This design was run with a modified .lib file in place of the original IHP SG13G2 PDK's. Gate delays, capacitances and power were changed (see the excerpt below), so these are not the results of the original IHP SG13G2. The PDK's .lef, .gds and wire RC files are unchanged.

### src/rtl/dcache_writeback_unit.sv
// dcache_writeback_unit: reads a victim line beat by beat from the data array and sends it as a TileLink C-channel message.
module dcache_writeback_unit #(
  parameter int TAG_W = 20,
  parameter int IDX_W = 6,
  parameter int BEATS = 8,
  parameter int BEAT_W = 64,
  localparam int BW = $clog2(BEATS)
) (
  input  logic                clock,
  input  logic                reset,
  output logic                io_req_ready,
  input  logic                io_req_valid,
  input  logic [TAG_W-1:0]    io_req_bits_tag,
  input  logic [IDX_W-1:0]    io_req_bits_idx,
  input  logic [1:0]          io_req_bits_source,
  input  logic [2:0]          io_req_bits_param,
  input  logic                io_req_bits_way_en,
  input  logic                io_req_bits_voluntary,
  output logic                io_data_req_valid,
  input  logic                io_data_req_ready,
  output logic                io_data_req_bits_way_en,
  output logic [IDX_W+BW-1:0] io_data_req_bits_addr,
  input  logic [BEAT_W-1:0]   io_data_resp,
  output logic                io_release_valid,
  input  logic                io_release_ready,
  output logic [2:0]          io_release_bits_opcode,
  output logic [2:0]          io_release_bits_param,
  output logic [1:0]          io_release_bits_source,
  output logic [31:0]         io_release_bits_address,
  output logic [BEAT_W-1:0]   io_release_bits_data,
  input  logic                io_release_ack,
  input  logic [IDX_W-1:0]    io_probe_idx,
  output logic                io_idx_match,
  output logic                io_busy
);
  typedef enum logic [1:0] {IDLE, READ, SEND, WAIT_ACK} state_t;
  state_t state, state_nxt;
  logic [TAG_W-1:0] tag_q;
  logic [IDX_W-1:0] idx_q;
  logic [1:0] source_q;
  logic [2:0] param_q;
  logic way_q, vol_q, pend_q;
  logic [BW:0] rd_cnt, wr_cnt;
  logic [BW-1:0] snd_cnt;
  logic [BEAT_W-1:0] buf_q [BEATS];
  logic req_fire, rd_fire, snd_fire;
  assign req_fire = io_req_valid && io_req_ready;
  assign rd_fire = io_data_req_valid && io_data_req_ready;
  assign snd_fire = io_release_valid && io_release_ready;
  always_comb begin
    state_nxt = state;
    io_req_ready = 1'b0;
    io_data_req_valid = 1'b0;
    io_release_valid = 1'b0;
    case (state)
      IDLE: begin
        io_req_ready = 1'b1;
        state_nxt = io_req_valid ? READ : IDLE;
      end
      READ: begin
        io_data_req_valid = rd_cnt < (BW+1)'(BEATS);
        state_nxt = (pend_q && wr_cnt == (BW+1)'(BEATS-1)) ? SEND : READ;
      end
      SEND: begin
        io_release_valid = 1'b1;
        state_nxt = (io_release_ready && snd_cnt == BW'(BEATS-1)) ? (vol_q ? WAIT_ACK : IDLE) : SEND;
      end
      WAIT_ACK: state_nxt = io_release_ack ? IDLE : WAIT_ACK;
    endcase
  end
  always_ff @(posedge clock or negedge reset) begin
    if (!reset) begin
      state <= IDLE;
      tag_q <= '0;
      idx_q <= '0;
      source_q <= '0;
      param_q <= '0;
      way_q <= 1'b0;
      vol_q <= 1'b0;
      pend_q <= 1'b0;
      rd_cnt <= '0;
      wr_cnt <= '0;
      snd_cnt <= '0;
    end else begin
      state <= state_nxt;
      pend_q <= rd_fire;
      if (req_fire) begin
        tag_q <= io_req_bits_tag;
        idx_q <= io_req_bits_idx;
        source_q <= io_req_bits_source;
        param_q <= io_req_bits_param;
        way_q <= io_req_bits_way_en;
        vol_q <= io_req_bits_voluntary;
        rd_cnt <= '0;
        wr_cnt <= '0;
        snd_cnt <= '0;
      end else begin
        if (rd_fire) rd_cnt <= rd_cnt + 1'b1;
        if (pend_q) wr_cnt <= wr_cnt + 1'b1;
        if (snd_fire) snd_cnt <= snd_cnt + 1'b1;
      end
    end
  end
  // Response arrives exactly one cycle after each read fire; pend_q marks it.
  always_ff @(posedge clock) begin
    if (pend_q) buf_q[wr_cnt[BW-1:0]] <= io_data_resp;
  end
  assign io_data_req_bits_way_en = way_q;
  assign io_data_req_bits_addr = {idx_q, rd_cnt[BW-1:0]};
  assign io_release_bits_opcode = vol_q ? 3'd7 : 3'd5;
  assign io_release_bits_param = param_q;
  assign io_release_bits_source = source_q;
  assign io_release_bits_address = 32'({tag_q, idx_q, 6'b0});
  assign io_release_bits_data = buf_q[snd_cnt];
  assign io_busy = state != IDLE;
  assign io_idx_match = io_busy && idx_q == io_probe_idx;
endmodule

### config.mk
export PLATFORM = ihp-sg13g2
export DESIGN_NAME = dcache_writeback_unit
export DESIGN_NICKNAME = d
export VERILOG_FILES = /design/src/rtl/dcache_writeback_unit.sv
export SDC_FILE = /design/constraint.sdc
export NUM_CORES = 1
export LEC_CHECK = 0
export BUFFER_PORTS_ARGS = -buffer_cell sg13g2_buf_2
export CAP_MARGIN = 10
export CORE_MARGIN = 20
export CORE_UTILIZATION = 46
export CTS_BUF_LIST = sg13g2_buf_8
export CTS_CLUSTER_SIZE = 8
export DETAILED_ROUTE_END_ITERATION = 8
export HOLD_SLACK_MARGIN = 0.15
export LIB_FILES = /design/modified/sg13g2_stdcell_typ_1p20V_25C.lib
export PLACE_DENSITY = 0.63
export SYNTH_ARGS = -nofsm -noshare
export SYNTH_HDL_FRONTEND = slang
export SYNTH_SLANG_ARGS = --single-unit
### constraint.sdc
create_clock -name clock -period 2.42 [get_ports clock]
set_input_delay 0 -clock clock [delete_from_list [all_inputs] [get_ports clock]]
set_output_delay 0 -clock clock [all_outputs]
set_load 0.05 [all_outputs]
### ihp-sg13g2_excerpts/config.mk
# Some lines of ihp-sg13g2/config.mk
# The design's config.mk overrides what is set with ?=.
export DONT_USE_CELLS += \
sg13g2_lgcp_1 \
sg13g2_sighold \
sg13g2_slgcp_1 \
sg13g2_dfrbp_2
export MIN_ROUTING_LAYER    ?= Metal2
export MAX_ROUTING_LAYER    ?= Metal5
### ihp-sg13g2_excerpts/tech.lef
# Some lines of ihp-sg13g2/lef/sg13g2_tech.lef
LAYER Metal2
  TYPE ROUTING ;
  DIRECTION VERTICAL ;
  PITCH 0.48 ;
  WIDTH 0.20 ;
END Metal2
LAYER Metal3
  TYPE ROUTING ;
  DIRECTION HORIZONTAL ;
  PITCH 0.42 ;
  WIDTH 0.20 ;
END Metal3
LAYER Metal4
  TYPE ROUTING ;
  DIRECTION VERTICAL ;
  PITCH 0.48 ;
  WIDTH 0.20 ;
END Metal4
LAYER Metal5
  TYPE ROUTING ;
  DIRECTION HORIZONTAL ;
  PITCH 0.42 ;
  WIDTH 0.20 ;
END Metal5
# Some lines of ihp-sg13g2/lef/sg13g2_stdcell.lef
SITE CoreSite
  CLASS CORE ;
  SIZE 0.48 BY 3.78 ;
END CoreSite
### ihp-sg13g2_excerpts/setRC.tcl
# Some lines of ihp-sg13g2/setRC.tcl
# Resistance in kohm and capacitance in pF, per um of wire. Final timing uses extracted values instead.
set_layer_rc -layer Metal2 -resistance 2.53519E-03 -capacitance 1.69121E-04
set_layer_rc -layer Metal3 -resistance 1.54329E-03 -capacitance 1.82832E-04
set_layer_rc -layer Metal4 -resistance 6.31424E-04 -capacitance 1.66454E-04
set_layer_rc -layer Metal5 -resistance 6.84051E-04 -capacitance 8.57431E-05
set_wire_rc -signal -resistance 2.07259E-03 -capacitance 1.73072E-04
set_wire_rc -clock -resistance 2.48603E-03 -capacitance 1.44812E-04
### ihp-sg13g2_excerpts/modified/cells.lib
/* Modified .lib (not the original IHP SG13G2 values) */
/* An excerpt, not the whole library; the values are the modified ones that the flow read. Cells:
   for some kinds of gate, the type with the most total area after synthesis. It also covers part of
   the worst setup path after layout. Some of that path's arcs have their delay table, with only the
   index points near the path's slews and loads. Of an arc's conditions, only those that set its
   delay on the path are kept. The other tables are samples, cut to their first index points.
   Everything else is left out. */
/* /design/modified/sg13g2_stdcell_typ_1p20V_25C.lib (modified) */
library (sg13g2_stdcell_typ_1p20V_25C) {
  delay_model : table_lookup;
  capacitive_load_unit (1,pf);
  leakage_power_unit : "1pW";
  time_unit : "1ns";
  voltage_unit : "1V";
  nom_voltage : 1.2;
  power_lut_template (POWER_7x7ds1) {
    variable_1 : input_transition_time;
    variable_2 : total_output_net_capacitance;
  }
  lu_table_template (TIMING_DELAY_7x7ds1) {
    variable_1 : input_net_transition;
    variable_2 : total_output_net_capacitance;
  }
  power_lut_template (passive_POWER_7x1ds1) {
    variable_1 : input_transition_time;
  }
  cell (sg13g2_a21oi_1) {
    area : 9.072;
    cell_leakage_power : 108.753;
    pin (Y) {
      direction : "output";
      function : "!((A1*A2)+B1)";
      max_capacitance : 0.3;
      timing () {
        related_pin : "A1";
        timing_sense : negative_unate;
        timing_type : combinational;
        cell_rise (TIMING_DELAY_7x7ds1) {
          index_1 ("0.0186, 0.0966");
          index_2 ("0.001, 0.0234, 0.039");
          values ( \
            "0.0483175, 0.184064, 0.276798", \
            "0.0748272, 0.217497, 0.310668" \
          );
        }
      }
    }
    pin (A1) {
      direction : "input";
      capacitance : 0.00226044;
      rise_capacitance : 0.00223944;
      fall_capacitance : 0.00228144;
    }
    pin (A2) {
      direction : "input";
      capacitance : 0.00228712;
      rise_capacitance : 0.00232187;
      fall_capacitance : 0.00225237;
    }
    pin (B1) {
      direction : "input";
      capacitance : 0.00215872;
      rise_capacitance : 0.0022116;
      fall_capacitance : 0.00210584;
    }
  }
  cell (sg13g2_buf_1) {
    area : 7.2576;
    pin (X) {
      direction : "output";
      function : "A";
      max_capacitance : 0.3;
      timing () {
        related_pin : "A";
        timing_sense : positive_unate;
        timing_type : combinational;
        cell_rise (TIMING_DELAY_7x7ds1) {
          index_1 ("0.0966, 0.174");
          index_2 ("0.039, 0.0648, 0.108, 0.18");
          values ( \
            "0.190946, 0.262043, 0.381174, 0.579324", \
            "0.2122, 0.283416, 0.402387, 0.600838" \
          );
        }
      }
    }
    pin (A) {
      direction : "input";
      capacitance : 0.00248973;
      rise_capacitance : 0.002522;
      fall_capacitance : 0.00245746;
    }
  }
  cell (sg13g2_buf_16) {
    area : 45.36;
    cell_leakage_power : 1801.01;
    pin (X) {
      direction : "output";
      function : "A";
      max_capacitance : 4.8;
      internal_power () {
        related_pin : "A";
        rise_power (POWER_7x7ds1) {
          index_1 ("0.0186, 0.0966, 0.174");
          index_2 ("0.001, 0.3744");
          values ( \
            "0.0988841, 0.110042", \
            "0.0973292, 0.105073", \
            "0.0989132, 0.103376" \
          );
        }
      }
    }
    pin (A) {
      direction : "input";
      capacitance : 0.0187549;
      rise_capacitance : 0.0190694;
      fall_capacitance : 0.0184404;
    }
  }
  cell (sg13g2_buf_2) {
    area : 9.072;
    pin (X) {
      direction : "output";
      function : "A";
      max_capacitance : 0.6;
      timing () {
        related_pin : "A";
        timing_sense : positive_unate;
        timing_type : combinational;
        cell_rise (TIMING_DELAY_7x7ds1) {
          index_1 ("0.0186, 0.0966, 0.174");
          index_2 ("0.001, 0.0468, 0.078, 0.1296");
          values ( \
            "0.0555076, 0.12494, 0.168267, 0.239499", \
            "0.0925733, 0.163076, 0.206356, 0.277538", \
            "0.116556, 0.188525, 0.231871, 0.303141" \
          );
        }
        cell_fall (TIMING_DELAY_7x7ds1) {
          index_1 ("0.0186, 0.0966, 0.174");
          index_2 ("0.0468, 0.078");
          values ( \
            "0.121342, 0.156129", \
            "0.158548, 0.193418", \
            "0.184048, 0.21907" \
          );
        }
      }
    }
    pin (A) {
      direction : "input";
      capacitance : 0.00288119;
      rise_capacitance : 0.0029293;
      fall_capacitance : 0.00283307;
    }
  }
  cell (sg13g2_buf_8) {
    area : 23.5872;
    pin (X) {
      direction : "output";
      function : "A";
      max_capacitance : 2.4;
      timing () {
        related_pin : "A";
        timing_sense : positive_unate;
        timing_type : combinational;
        cell_rise (TIMING_DELAY_7x7ds1) {
          index_1 ("0.174, 0.3294");
          index_2 ("0.001, 0.1872");
          values ( \
            "0.117093, 0.192313", \
            "0.152306, 0.231944" \
          );
        }
      }
    }
    pin (A) {
      direction : "input";
      capacitance : 0.00942236;
      rise_capacitance : 0.00957974;
      fall_capacitance : 0.00926499;
    }
  }
  cell (sg13g2_dfrbpq_1) {
    area : 48.9888;
    cell_leakage_power : 689.197;
    pin (Q) {
      direction : "output";
      function : "IQ";
      max_capacitance : 0.3;
      timing () {
        related_pin : "CLK";
        timing_sense : non_unate;
        timing_type : rising_edge;
        cell_rise (TIMING_DELAY_7x7ds1) {
          index_1 ("0.0186, 0.0966");
          index_2 ("0.039, 0.0648");
          values ( \
            "0.222492, 0.282863", \
            "0.254633, 0.314703" \
          );
        }
      }
    }
    pin (CLK) {
      direction : "input";
      capacitance : 0.00227114;
      rise_capacitance : 0.00243487;
      fall_capacitance : 0.00208012;
      internal_power () {
        rise_power (passive_POWER_7x1ds1) {
          index_1 ("0.0186, 0.0966, 0.174");
          values ( \
            "0.0165702, 0.0159907, 0.0160303" \
          );
        }
      }
    }
    pin (D) {
      direction : "input";
      capacitance : 0.00116409;
      rise_capacitance : 0.00115581;
      fall_capacitance : 0.00117237;
    }
    pin (RESET_B) {
      direction : "input";
      capacitance : 0.00417106;
      rise_capacitance : 0.0041792;
      fall_capacitance : 0.00416427;
    }
    ff (IQ,IQN) {
      clear : "RESET_B'";
      clocked_on : "CLK";
      next_state : "D";
    }
  }
  cell (sg13g2_inv_1) {
    area : 5.4432;
    cell_leakage_power : 57.3329;
    pin (Y) {
      direction : "output";
      function : "!(A)";
      max_capacitance : 0.3;
      timing () {
        related_pin : "A";
        timing_sense : negative_unate;
        timing_type : combinational;
        cell_rise (TIMING_DELAY_7x7ds1) {
          index_1 ("0.0186, 0.0966");
          index_2 ("0.001, 0.0234, 0.039");
          values ( \
            "0.027968, 0.11546, 0.174266", \
            "0.0541734, 0.173235, 0.234385" \
          );
        }
      }
    }
    pin (A) {
      direction : "input";
      capacitance : 0.00306817;
      rise_capacitance : 0.00312354;
      fall_capacitance : 0.00301281;
    }
  }
  cell (sg13g2_mux2_1) {
    area : 18.144;
    cell_leakage_power : 470.507;
    pin (X) {
      direction : "output";
      function : "(!S*A0)+(S*A1)";
      max_capacitance : 0.3;
      timing () {
        related_pin : "A1";
        timing_sense : positive_unate;
        timing_type : combinational;
        cell_fall (TIMING_DELAY_7x7ds1) {
          index_1 ("0.0186, 0.0966");
          index_2 ("0.001, 0.0234, 0.039");
          values ( \
            "0.113482, 0.200969, 0.244863", \
            "0.15055, 0.239191, 0.283314" \
          );
        }
      }
      internal_power () {
        related_pin : "S";
        rise_power (POWER_7x7ds1) {
          index_1 ("0.0186, 0.0966, 0.174");
          index_2 ("0.001, 0.0234, 0.039");
          values ( \
            "0.0123444, 0.012862, 0.0128994", \
            "0.0122202, 0.0127116, 0.012791", \
            "0.0121778, 0.0125728, 0.0126566" \
          );
        }
      }
    }
    pin (A0) {
      direction : "input";
      capacitance : 0.00244688;
      rise_capacitance : 0.00248425;
      fall_capacitance : 0.00240951;
    }
    pin (A1) {
      direction : "input";
      capacitance : 0.00253846;
      rise_capacitance : 0.00257567;
      fall_capacitance : 0.00250124;
    }
    pin (S) {
      direction : "input";
      capacitance : 0.00444427;
      rise_capacitance : 0.004485;
      fall_capacitance : 0.00440355;
    }
  }
  cell (sg13g2_mux4_1) {
    area : 38.1024;
    pin (X) {
      direction : "output";
      function : "(A0*(!S0*!S1))+(A1*(S0*!S1))+(A2*(!S0*S1))+(A3*(S0*S1))";
      max_capacitance : 0.3;
      timing () {
        related_pin : "S0";
        timing_sense : negative_unate;
        timing_type : combinational;
        when : "(A2 * !A3 * S1)";
        cell_fall (TIMING_DELAY_7x7ds1) {
          index_1 ("0.174, 0.3294, 0.6408");
          index_2 ("0.001, 0.0234, 0.039");
          values ( \
            "0.303831, 0.398268, 0.444946", \
            "0.347312, 0.441525, 0.488014", \
            "0.412272, 0.506798, 0.553133" \
          );
        }
      }
    }
    pin (A0) {
      direction : "input";
      capacitance : 0.00244851;
      rise_capacitance : 0.00248677;
      fall_capacitance : 0.00241025;
    }
    pin (A1) {
      direction : "input";
      capacitance : 0.00242857;
      rise_capacitance : 0.00246448;
      fall_capacitance : 0.00239267;
    }
    pin (A2) {
      direction : "input";
      capacitance : 0.00244732;
      rise_capacitance : 0.00248406;
      fall_capacitance : 0.00241058;
    }
    pin (A3) {
      direction : "input";
      capacitance : 0.00250167;
      rise_capacitance : 0.00253738;
      fall_capacitance : 0.00246595;
    }
    pin (S0) {
      direction : "input";
      capacitance : 0.00725893;
      rise_capacitance : 0.00865098;
      fall_capacitance : 0.00586687;
    }
    pin (S1) {
      direction : "input";
      capacitance : 0.00441588;
      rise_capacitance : 0.0044645;
      fall_capacitance : 0.00436726;
    }
  }
  cell (sg13g2_nand2b_1) {
    area : 9.072;
    cell_leakage_power : 189.068;
    pin (Y) {
      direction : "output";
      function : "!(!A_N*B)";
      max_capacitance : 0.3;
      timing () {
        related_pin : "A_N";
        timing_sense : positive_unate;
        timing_type : combinational;
        cell_rise (TIMING_DELAY_7x7ds1) {
          index_1 ("0.0186, 0.0966");
          index_2 ("0.001, 0.0234, 0.039");
          values ( \
            "0.0656333, 0.148129, 0.202966", \
            "0.107656, 0.190871, 0.245943" \
          );
        }
      }
    }
    pin (A_N) {
      direction : "input";
      capacitance : 0.00217491;
      rise_capacitance : 0.00220394;
      fall_capacitance : 0.00214589;
    }
    pin (B) {
      direction : "input";
      capacitance : 0.00293461;
      rise_capacitance : 0.0030494;
      fall_capacitance : 0.00281983;
    }
  }
  cell (sg13g2_nor2_1) {
    area : 7.2576;
    cell_leakage_power : 88.7281;
    pin (Y) {
      direction : "output";
      function : "!(A+B)";
      max_capacitance : 0.3;
      timing () {
        related_pin : "A";
        timing_sense : negative_unate;
        timing_type : combinational;
        cell_rise (TIMING_DELAY_7x7ds1) {
          index_1 ("0.0186, 0.0966, 0.174");
          index_2 ("0.001, 0.0234, 0.039");
          values ( \
            "0.0448843, 0.185021, 0.281085", \
            "0.0702033, 0.218323, 0.314709", \
            "0.0839608, 0.24738, 0.344996" \
          );
        }
      }
    }
    pin (A) {
      direction : "input";
      capacitance : 0.00319271;
      rise_capacitance : 0.00316279;
      fall_capacitance : 0.00322264;
    }
    pin (B) {
      direction : "input";
      capacitance : 0.00306501;
      rise_capacitance : 0.00314241;
      fall_capacitance : 0.00298761;
    }
  }
  cell (sg13g2_o21ai_1) {
    area : 9.072;
    cell_leakage_power : 157.034;
    pin (Y) {
      direction : "output";
      function : "!((A1+A2)*B1)";
      max_capacitance : 0.3;
      timing () {
        related_pin : "A1";
        timing_sense : negative_unate;
        timing_type : combinational;
        cell_rise (TIMING_DELAY_7x7ds1) {
          index_1 ("0.0186, 0.0966, 0.174");
          index_2 ("0.001, 0.0234");
          values ( \
            "0.0701836, 0.234808", \
            "0.100116, 0.268834", \
            "0.119578, 0.297953" \
          );
        }
      }
    }
    pin (A1) {
      direction : "input";
      capacitance : 0.00380985;
      rise_capacitance : 0.00391452;
      fall_capacitance : 0.00370518;
    }
    pin (A2) {
      direction : "input";
      capacitance : 0.00377488;
      rise_capacitance : 0.00398612;
      fall_capacitance : 0.00356364;
    }
    pin (B1) {
      direction : "input";
      capacitance : 0.00362688;
      rise_capacitance : 0.00372857;
      fall_capacitance : 0.00352519;
    }
  }
  cell (sg13g2_or3_1) {
    area : 12.7008;
    cell_leakage_power : 191.419;
    pin (X) {
      direction : "output";
      function : "(A+B+C)";
      max_capacitance : 0.3;
      timing () {
        related_pin : "A";
        timing_sense : positive_unate;
        timing_type : combinational;
        cell_rise (TIMING_DELAY_7x7ds1) {
          index_1 ("0.0186, 0.0966");
          index_2 ("0.001, 0.0234");
          values ( \
            "0.0677842, 0.138807", \
            "0.110714, 0.182151" \
          );
        }
      }
    }
    pin (A) {
      direction : "input";
      capacitance : 0.002698;
      rise_capacitance : 0.002709;
      fall_capacitance : 0.00268701;
    }
    pin (B) {
      direction : "input";
      capacitance : 0.00262874;
      rise_capacitance : 0.00266696;
      fall_capacitance : 0.00259052;
    }
    pin (C) {
      direction : "input";
      capacitance : 0.0024992;
      rise_capacitance : 0.00259937;
      fall_capacitance : 0.00239905;
    }
  }
  cell (sg13g2_tiehi) {
    area : 7.2576;
    cell_leakage_power : 53.4208;
    pin (L_HI) {
      direction : "output";
      function : "1";
    }
  }
  cell (sg13g2_xnor2_1) {
    area : 14.5152;
    cell_leakage_power : 247.354;
    pin (Y) {
      direction : "output";
      function : "!(A^B)";
      max_capacitance : 0.3;
      timing () {
        related_pin : "A";
        timing_sense : non_unate;
        timing_type : combinational;
        cell_rise (TIMING_DELAY_7x7ds1) {
          index_1 ("0.0186, 0.0966, 0.174");
          index_2 ("0.001, 0.0234, 0.039");
          values ( \
            "0.0761545, 0.260981, 0.386886", \
            "0.114713, 0.306016, 0.432431", \
            "0.138666, 0.344914, 0.47242" \
          );
        }
      }
    }
    pin (A) {
      direction : "input";
      capacitance : 0.00612775;
      rise_capacitance : 0.00616393;
      fall_capacitance : 0.00609157;
    }
    pin (B) {
      direction : "input";
      capacitance : 0.00554626;
      rise_capacitance : 0.00556947;
      fall_capacitance : 0.00552304;
    }
  }
}
Results with the modified .lib:
[Word-level counts from Yosys, hierarchy flattened]
Memory sizes are Yosys's and may differ from the RTL's.
Cells that the tools add are included.
Word-level totals
  memories: 1
  register bits: 47
  bits of input ports: 109
  logic and storage cells: 51
  output and inout bits: 119
  bits in writable memories: 512
Memories
  buf_q: words 8, width 64, rd ports 1, clocked after Yosys merged registers in 0, wr ports 1, line 45  | logic [BEAT_W-1:0] buf_q [BEATS];
Cells by class
  reduce and logical (&&, ||, !) cells: 11
  multiplexer cells: 18
  $add $sub $neg: 3
  eq/ne operators: 6
  magnitude comparators: 1
Operators with widths (number)
  4-bit two-way mux: 4
  2-bit two-way mux: 5
  4-bit by 1-bit adder with 4-bit output (second input constant): 2
  2-bit case mux with 4 select lines: 1
  2-bit nonzero test: 4
  6-bit equality test: 1
  1-bit logical AND: 6
  1-bit two-way mux: 6
  3-bit two-way mux: 2
  2-bit equality test (second input constant): 2
  4-bit by 3-bit equality test with 1-bit output (second input constant): 1
  4-bit < comparator (second input constant): 1
  3-bit by 1-bit adder with 3-bit output (second input constant): 1
  3-bit equality test (second input constant): 1
  2-bit by 1-bit equality test with 1-bit output (second input constant): 1
  2-bit logical NOT: 1

[Depth between registers and ports, before layout]
  word-level depth: 5
  depth in mapped cells: 8
  depth with buffers taken out: 4

[Worst setup path before layout]
Ideal clock, no wire load.
  path kind: flip-flop to output port
  from: register idx_q[0]
  to: output port io_idx_match
  path buffers: 0
  stages on the path, launching flop included: 4
  path slack: 1.070 ns
  arrival: 1.350 ns
  data required time: 2.420 ns
  cells stage by stage: dfrbpq_1 -> xnor2_1 -> nand4_1 -> nor4_1
Between the ends
  word-level cells in the longest chain between the ends: 2
Ends and longest elaborated chain
  start, declared: line 39  | logic [IDX_W-1:0] idx_q;
  start signal, assigned: line 89  | idx_q <= io_req_bits_idx;
  6-bit equality test: line 116  | assign io_idx_match = io_busy && idx_q == io_probe_idx;
  1-bit logical AND: line 116
  end, declared: line 33  | output logic io_idx_match,
No other way between the ends.

[Final worst setup path]
  from: register snd_cnt[2]
  to: output port io_release_bits_data[22]
Between the ends
  word-level cells in the longest chain between the ends: 1
Ends and longest elaborated chain
  start, declared: line 44  | logic [BW-1:0] snd_cnt;
  start signal, assigned: line 100  | if (snd_fire) snd_cnt <= snd_cnt + 1'b1;
  memory read 8 x 64 bit
  end, declared: line 30  | output logic [BEAT_W-1:0] io_release_bits_data,
No other way between the ends.

[Cells and area after synthesis, for the excerpt's cell types]
Cells by type
  dfrbpq_1: number 559, area 27384.7 µm²
  mux2_1: number 611, area 11086.0 µm²
  mux4_1: number 128, area 4877.1 µm²
  buf_16: number 25, area 1134.0 µm²
  buf_8: number 34, area 802.0 µm²
  buf_1: number 91, area 660.4 µm²
  buf_2: number 19, area 172.4 µm²
  xnor2_1: number 6, area 87.1 µm²
  nor2_1: number 9, area 65.3 µm²
  a21oi_1: number 7, area 63.5 µm²
  nand2b_1: number 6, area 54.4 µm²
  o21ai_1: number 6, area 54.4 µm²
  inv_1: number 8, area 43.5 µm²
  or3_1: number 2, area 25.4 µm²
  tiehi: number 1, area 7.3 µm²
  types not in the excerpt (19): number 57, area 731.2 µm²
  total: number 1569, area 47248.8 µm²

[Cell delays on the worst setup path of the routed design]
Extracted parasitics: loads include the wires, and delays are computed at the effective capacitance, not at the whole load.
Start of the path
  path kind: flip-flop to output port
  clock arrival at the launching flip-flop: 0.3824 ns
Arcs
  dfrbpq_1: pins CLK to Q, edges rise to rise, input wire delay 0.0000 ns, input slew 0.0308 ns, output load 0.0532 pF, cell delay 0.2602 ns
  buf_8: pins A to X, edges rise to rise, input wire delay 0.0003 ns, input slew 0.1849 ns, output load 0.0467 pF, cell delay 0.1378 ns
  buf_2: pins A to X, edges rise to rise, input wire delay 0.0005 ns, input slew 0.0416 ns, output load 0.0649 pF, cell delay 0.1598 ns
  buf_1: pins A to X, edges rise to rise, input wire delay 0.0029 ns, input slew 0.1373 ns, output load 0.0683 pF, cell delay 0.2818 ns
  mux4_1: pins S0 to X, edges rise to fall, input wire delay 0.0006 ns, input slew 0.2791 ns, output load 0.0115 pF, cell delay 0.3774 ns
  mux2_1: pins A1 to X, edges fall to fall, input wire delay 0.0002 ns, input slew 0.0806 ns, output load 0.0055 pF, cell delay 0.1606 ns
  buf_2: pins A to X, edges fall to fall, input wire delay 0.0001 ns, input slew 0.0494 ns, output load 0.0540 pF, cell delay 0.1433 ns
End of the path
  arrival: 1.9090 ns
  data required time: 2.4200 ns
  path slack: 0.5110 ns

Results with the modified .lib:
==> out/metrics.yaml <==
global_route:
  grtUsageTotal: 0.0831
  grt_pass1_wl_um: 126000
  grt_pass1_vias: 16400
  grt_max_degree: 17
  antenna_found_initial: 0
  grt_remaining_overflow: 0
synthesis:
  ys_seq_area_frac: 0.580
  yosysTopAreaCell: "dfrbpq_1"
  syn_avg_cell_area_um2: 30.1
  ys_top_cells_by_area: "dfrbpq_1 (58%), mux2_1 (23%), mux4_1 (10%), buf_16 (2.4%), buf_8 (1.7%)"
  yosys.cell_types.count: 34
  yosysWarnings: 1
  synth-seq-cells: 559
  synth_top_area_frac: 0.580
  synth_area_um2: 47200
  synthCells: 1569
place:
  io_buffers: 219
  dp.cells: 2272
  hpwl_um: 60100
  place.gp.congestion: 0.518
clock_tree:
  cts_root_buffer: "buf_8"
  cts_tree: "done"
  cts_made_buffers: 87
  htreeDepth: 4
  post-cts-setup-buffer-count: 0
  hold_buffers: 146
  clk_pin_slew_ns: 0.03
  cts_resized: 0
  clk_latency_ns: 0.39
  cts.path.max_buffers: 3
  cts.sinks: 559
pwr:
  pwr-share-clk: 0.131
  swShare: 0.167
  p_per_area_nw_per_um2: 842
  p_leak_nw: 3410
  combPwrFrac: 0.240
  irDropWorstVdd_v: 0.0235
  pwr-share-seq: 0.628
  internal-power_mw: 39.2
  p_sw_mw: 7.86
timing:
  tightest_slew_ns: 0.424
  hold_violations: 0
  fin_crit_ns: 1.91
  rsz0062_at_grt: "false"
  finalClockSkew_ns: 0.0112
  setup_tns_ns: 0
  setup_viol_count_final: 0
  relSlewSlack: 0.831
  maxSlewViolCount: 0
  period_share: 0.789
  drv_fanout: 1
  max_freq_ghz: 0.524
critical_path:
  critPathSlowestCell: "mux4_1"
  ff2ff_setup_slack_ns: 0.79
  critPathKind: "reg -> out"
  rr_worst_depth: 4
  cp.depth: 6
  path_delay_family: "buffers and inverters"
  worstPathBufferInverterCount: 4
  critPathMaxStageDelay_ns: 0.38
  crit_path_frequent_cell: "buf_2"
  cp_cell_sequence: "buf_8 -> buf_2 -> buf_1 -> mux4_1 -> mux2_1 -> buf_2"
  end_kind: "output pin"
  critical_path_arrival_ns: 1.91
  required_ns: 2.42
  worst-path-max-fanout: 8
  critPathLaunchType: "register"
  reg2reg_from: "state[0]$_DFF_PN0_"
  cp-startpoint: "snd_cnt[2]$_DFFE_PN0P_"
route:
  drcViolationCount: 0
  first_pass_iters: 5
  dr_total_vias: 14300
  drt_wl_total_um: 82900
  wl_per_cell_um: 32.9
  first_iter_violations: 436
  ant_nets: 0
  viasPerCell: 5.69
floorplan:
  die-area_um2: 130000
  core_um2: 102000
  start_util: 0.465
  num_io_pins: 228
  taps: 0
  row_count: 84
  chipWidth_um: 360
  fp.dieH_um: 360
run:
  drv_cap: 0
final_layout:
  nNetsFinal: 2617
  antenna_cells: 0
  area_growth_syn_to_layout_pct: 18.2
  drive_above_1_share: 0.140
  stdcell_count: 2517
hold_path:
  min_path_type: "in -> reg"
  hold_path.startpoint: "io_data_resp[36]"
  holdPathStages: 3
status:
  violations: "fanout limit"
  status: "finished with violations"
power groups by stage:
stage               Sequential, mW  Clock (mW)  Combinational, mW
finish                        29.6        6.18               11.3
global route                  29.9        6.60               12.0
CTS                           29.6        6.28               11.4
detailed placement            29.8           0               11.0
global placement              29.6           0               10.9
floorplan                     29.5           0               9.12
per-stage QoR:
step / cell area, um^2 / total power [mW] / hold slack [ns] / util / setup WS (ns)
3_5_place_dp: 51200 / 40.8 / 0.192 / 0.503 / 0.792
2_1_floorplan: 51000 / 38.7 / 0.0815 / - / 1.07
6_report: 55900 / 47.0 / 0.241 / 0.549 / 0.511
5_1_grt: 55900 / 48.5 / 0.181 / 0.549 / 0.300
3_3_place_gp: 51200 / 40.6 / 0.188 / 0.503 / 0.861
4_1_cts: 55800 / 47.3 / 0.153 / 0.549 / 0.406
area by class of cell:
| class | instances | area [um^2] |
|---|---|---|
| clock inverter | 1 | 5.44 |
| timing repair buffer | 523 | 5640 |
| inverter | 9 | 61.7 |
| clock buffer | 97 | 2290 |
| multi-input combinational | 808 | 16700 |
| tie | 520 | 3770 |
| sequential | 559 | 27400 |
| fill | 5063 | 45800 |
sequential cells by signal (all words and copies together), names as in the netlist:
register                 flops
buf_q                      512
tag_q                       20
idx_q                        6
rd_cnt                       4
wr_cnt                       4
io_release_bits_param        3
snd_cnt                      3
io_release_bits_source       2
state                        2
io_data_req_bits_way_en      1
pend_q                       1
vol_q                        1
cells in the final DEF (no fill, tap or decap), drive strengths merged:
cell type and count:
a21o 1, a21oi 7, buf 473, dfrbpq 559, dlygate4sd3 147, inv 10
mux2 611, mux4 128, nand2 4, nand2b 8, nand3 2, nand3b 3
nand4 5, nor2 12, nor2b 2, nor3 3, nor4 1, o21ai 6
or2 2, or3 2, or4 1, tiehi 514, tielo 6, xnor2 6
xor2 4
metal layers:
metal / part of all wire / wire (um) / track usage
Metal5: 0 / 0 / 0
Metal2: 0.54 / 45100 / 0.202
Metal3: 0.45 / 37300 / 0.137
Metal4: 0.0059 / 493 / 0
kinds of logic (layout without fill, tap and decap cells):
kind of cell | Yosys count | in the layout | share of synthesized area
AOI/OAI and AO/OA | 14 | 14 | 0.00276
xor gates and xnor gates | 10 | 10 | 0.00307
buffers and inverters | 200 | 630 | 0.0667
DFF | 559 | 559 | 0.580
muxes | 739 | 739 | 0.338
other | 2 | 520 | 0.000307
and+or+nand+nor | 45 | 45 | 0.00975
worst reg2reg max path: cells and delay by family, from the launching register on:
kind | cells | stage delay (ns)
multiplexers | 1 | 0.29
buffers and inverters | 1 | 0.38
flip-flops | 1 | 0.19
AND/OR/NAND/NOR | 2 | 0.66
cell usage after synthesis:
cell type and n:
mux2_1 611, dfrbpq_1 559, mux4_1 128, buf_1 91, buf_8 34, buf_16 25
buf_4 22, buf_2 19, nor2_1 9, inv_1 8, a21oi_1 7, nand2b_1 6
o21ai_1 6, xnor2_1 6, nand4_1 5, xor2_1 4, nand3b_1 3, nor2_2 3
nand2_1 2, nand2_2 2, nand2b_2 2, nand3_1 2, nor3_2 2, or2_1 2
or3_1 2, a21o_1 1, inv_8 1, nor2b_1 1, nor2b_2 1, nor3_1 1
nor4_1 1, or4_1 1, tiehi 1, tielo 1
final timing paths:
kind / endpoint
setup / recovery: io_release_bits_data[22]
hold / removal: buf_q[3][36]$_DFFE_PP_
setup reg to reg: idx_q[2]$_DFFE_PN0P_
hold reg to reg: buf_q[6][40]$_DFFE_PP_
max in group asynchronous: snd_cnt[0]$_DFFE_PN0P_
min in group asynchronous: tag_q[18]$_DFFE_PN0P_
(Power assumes the default switching activity.)
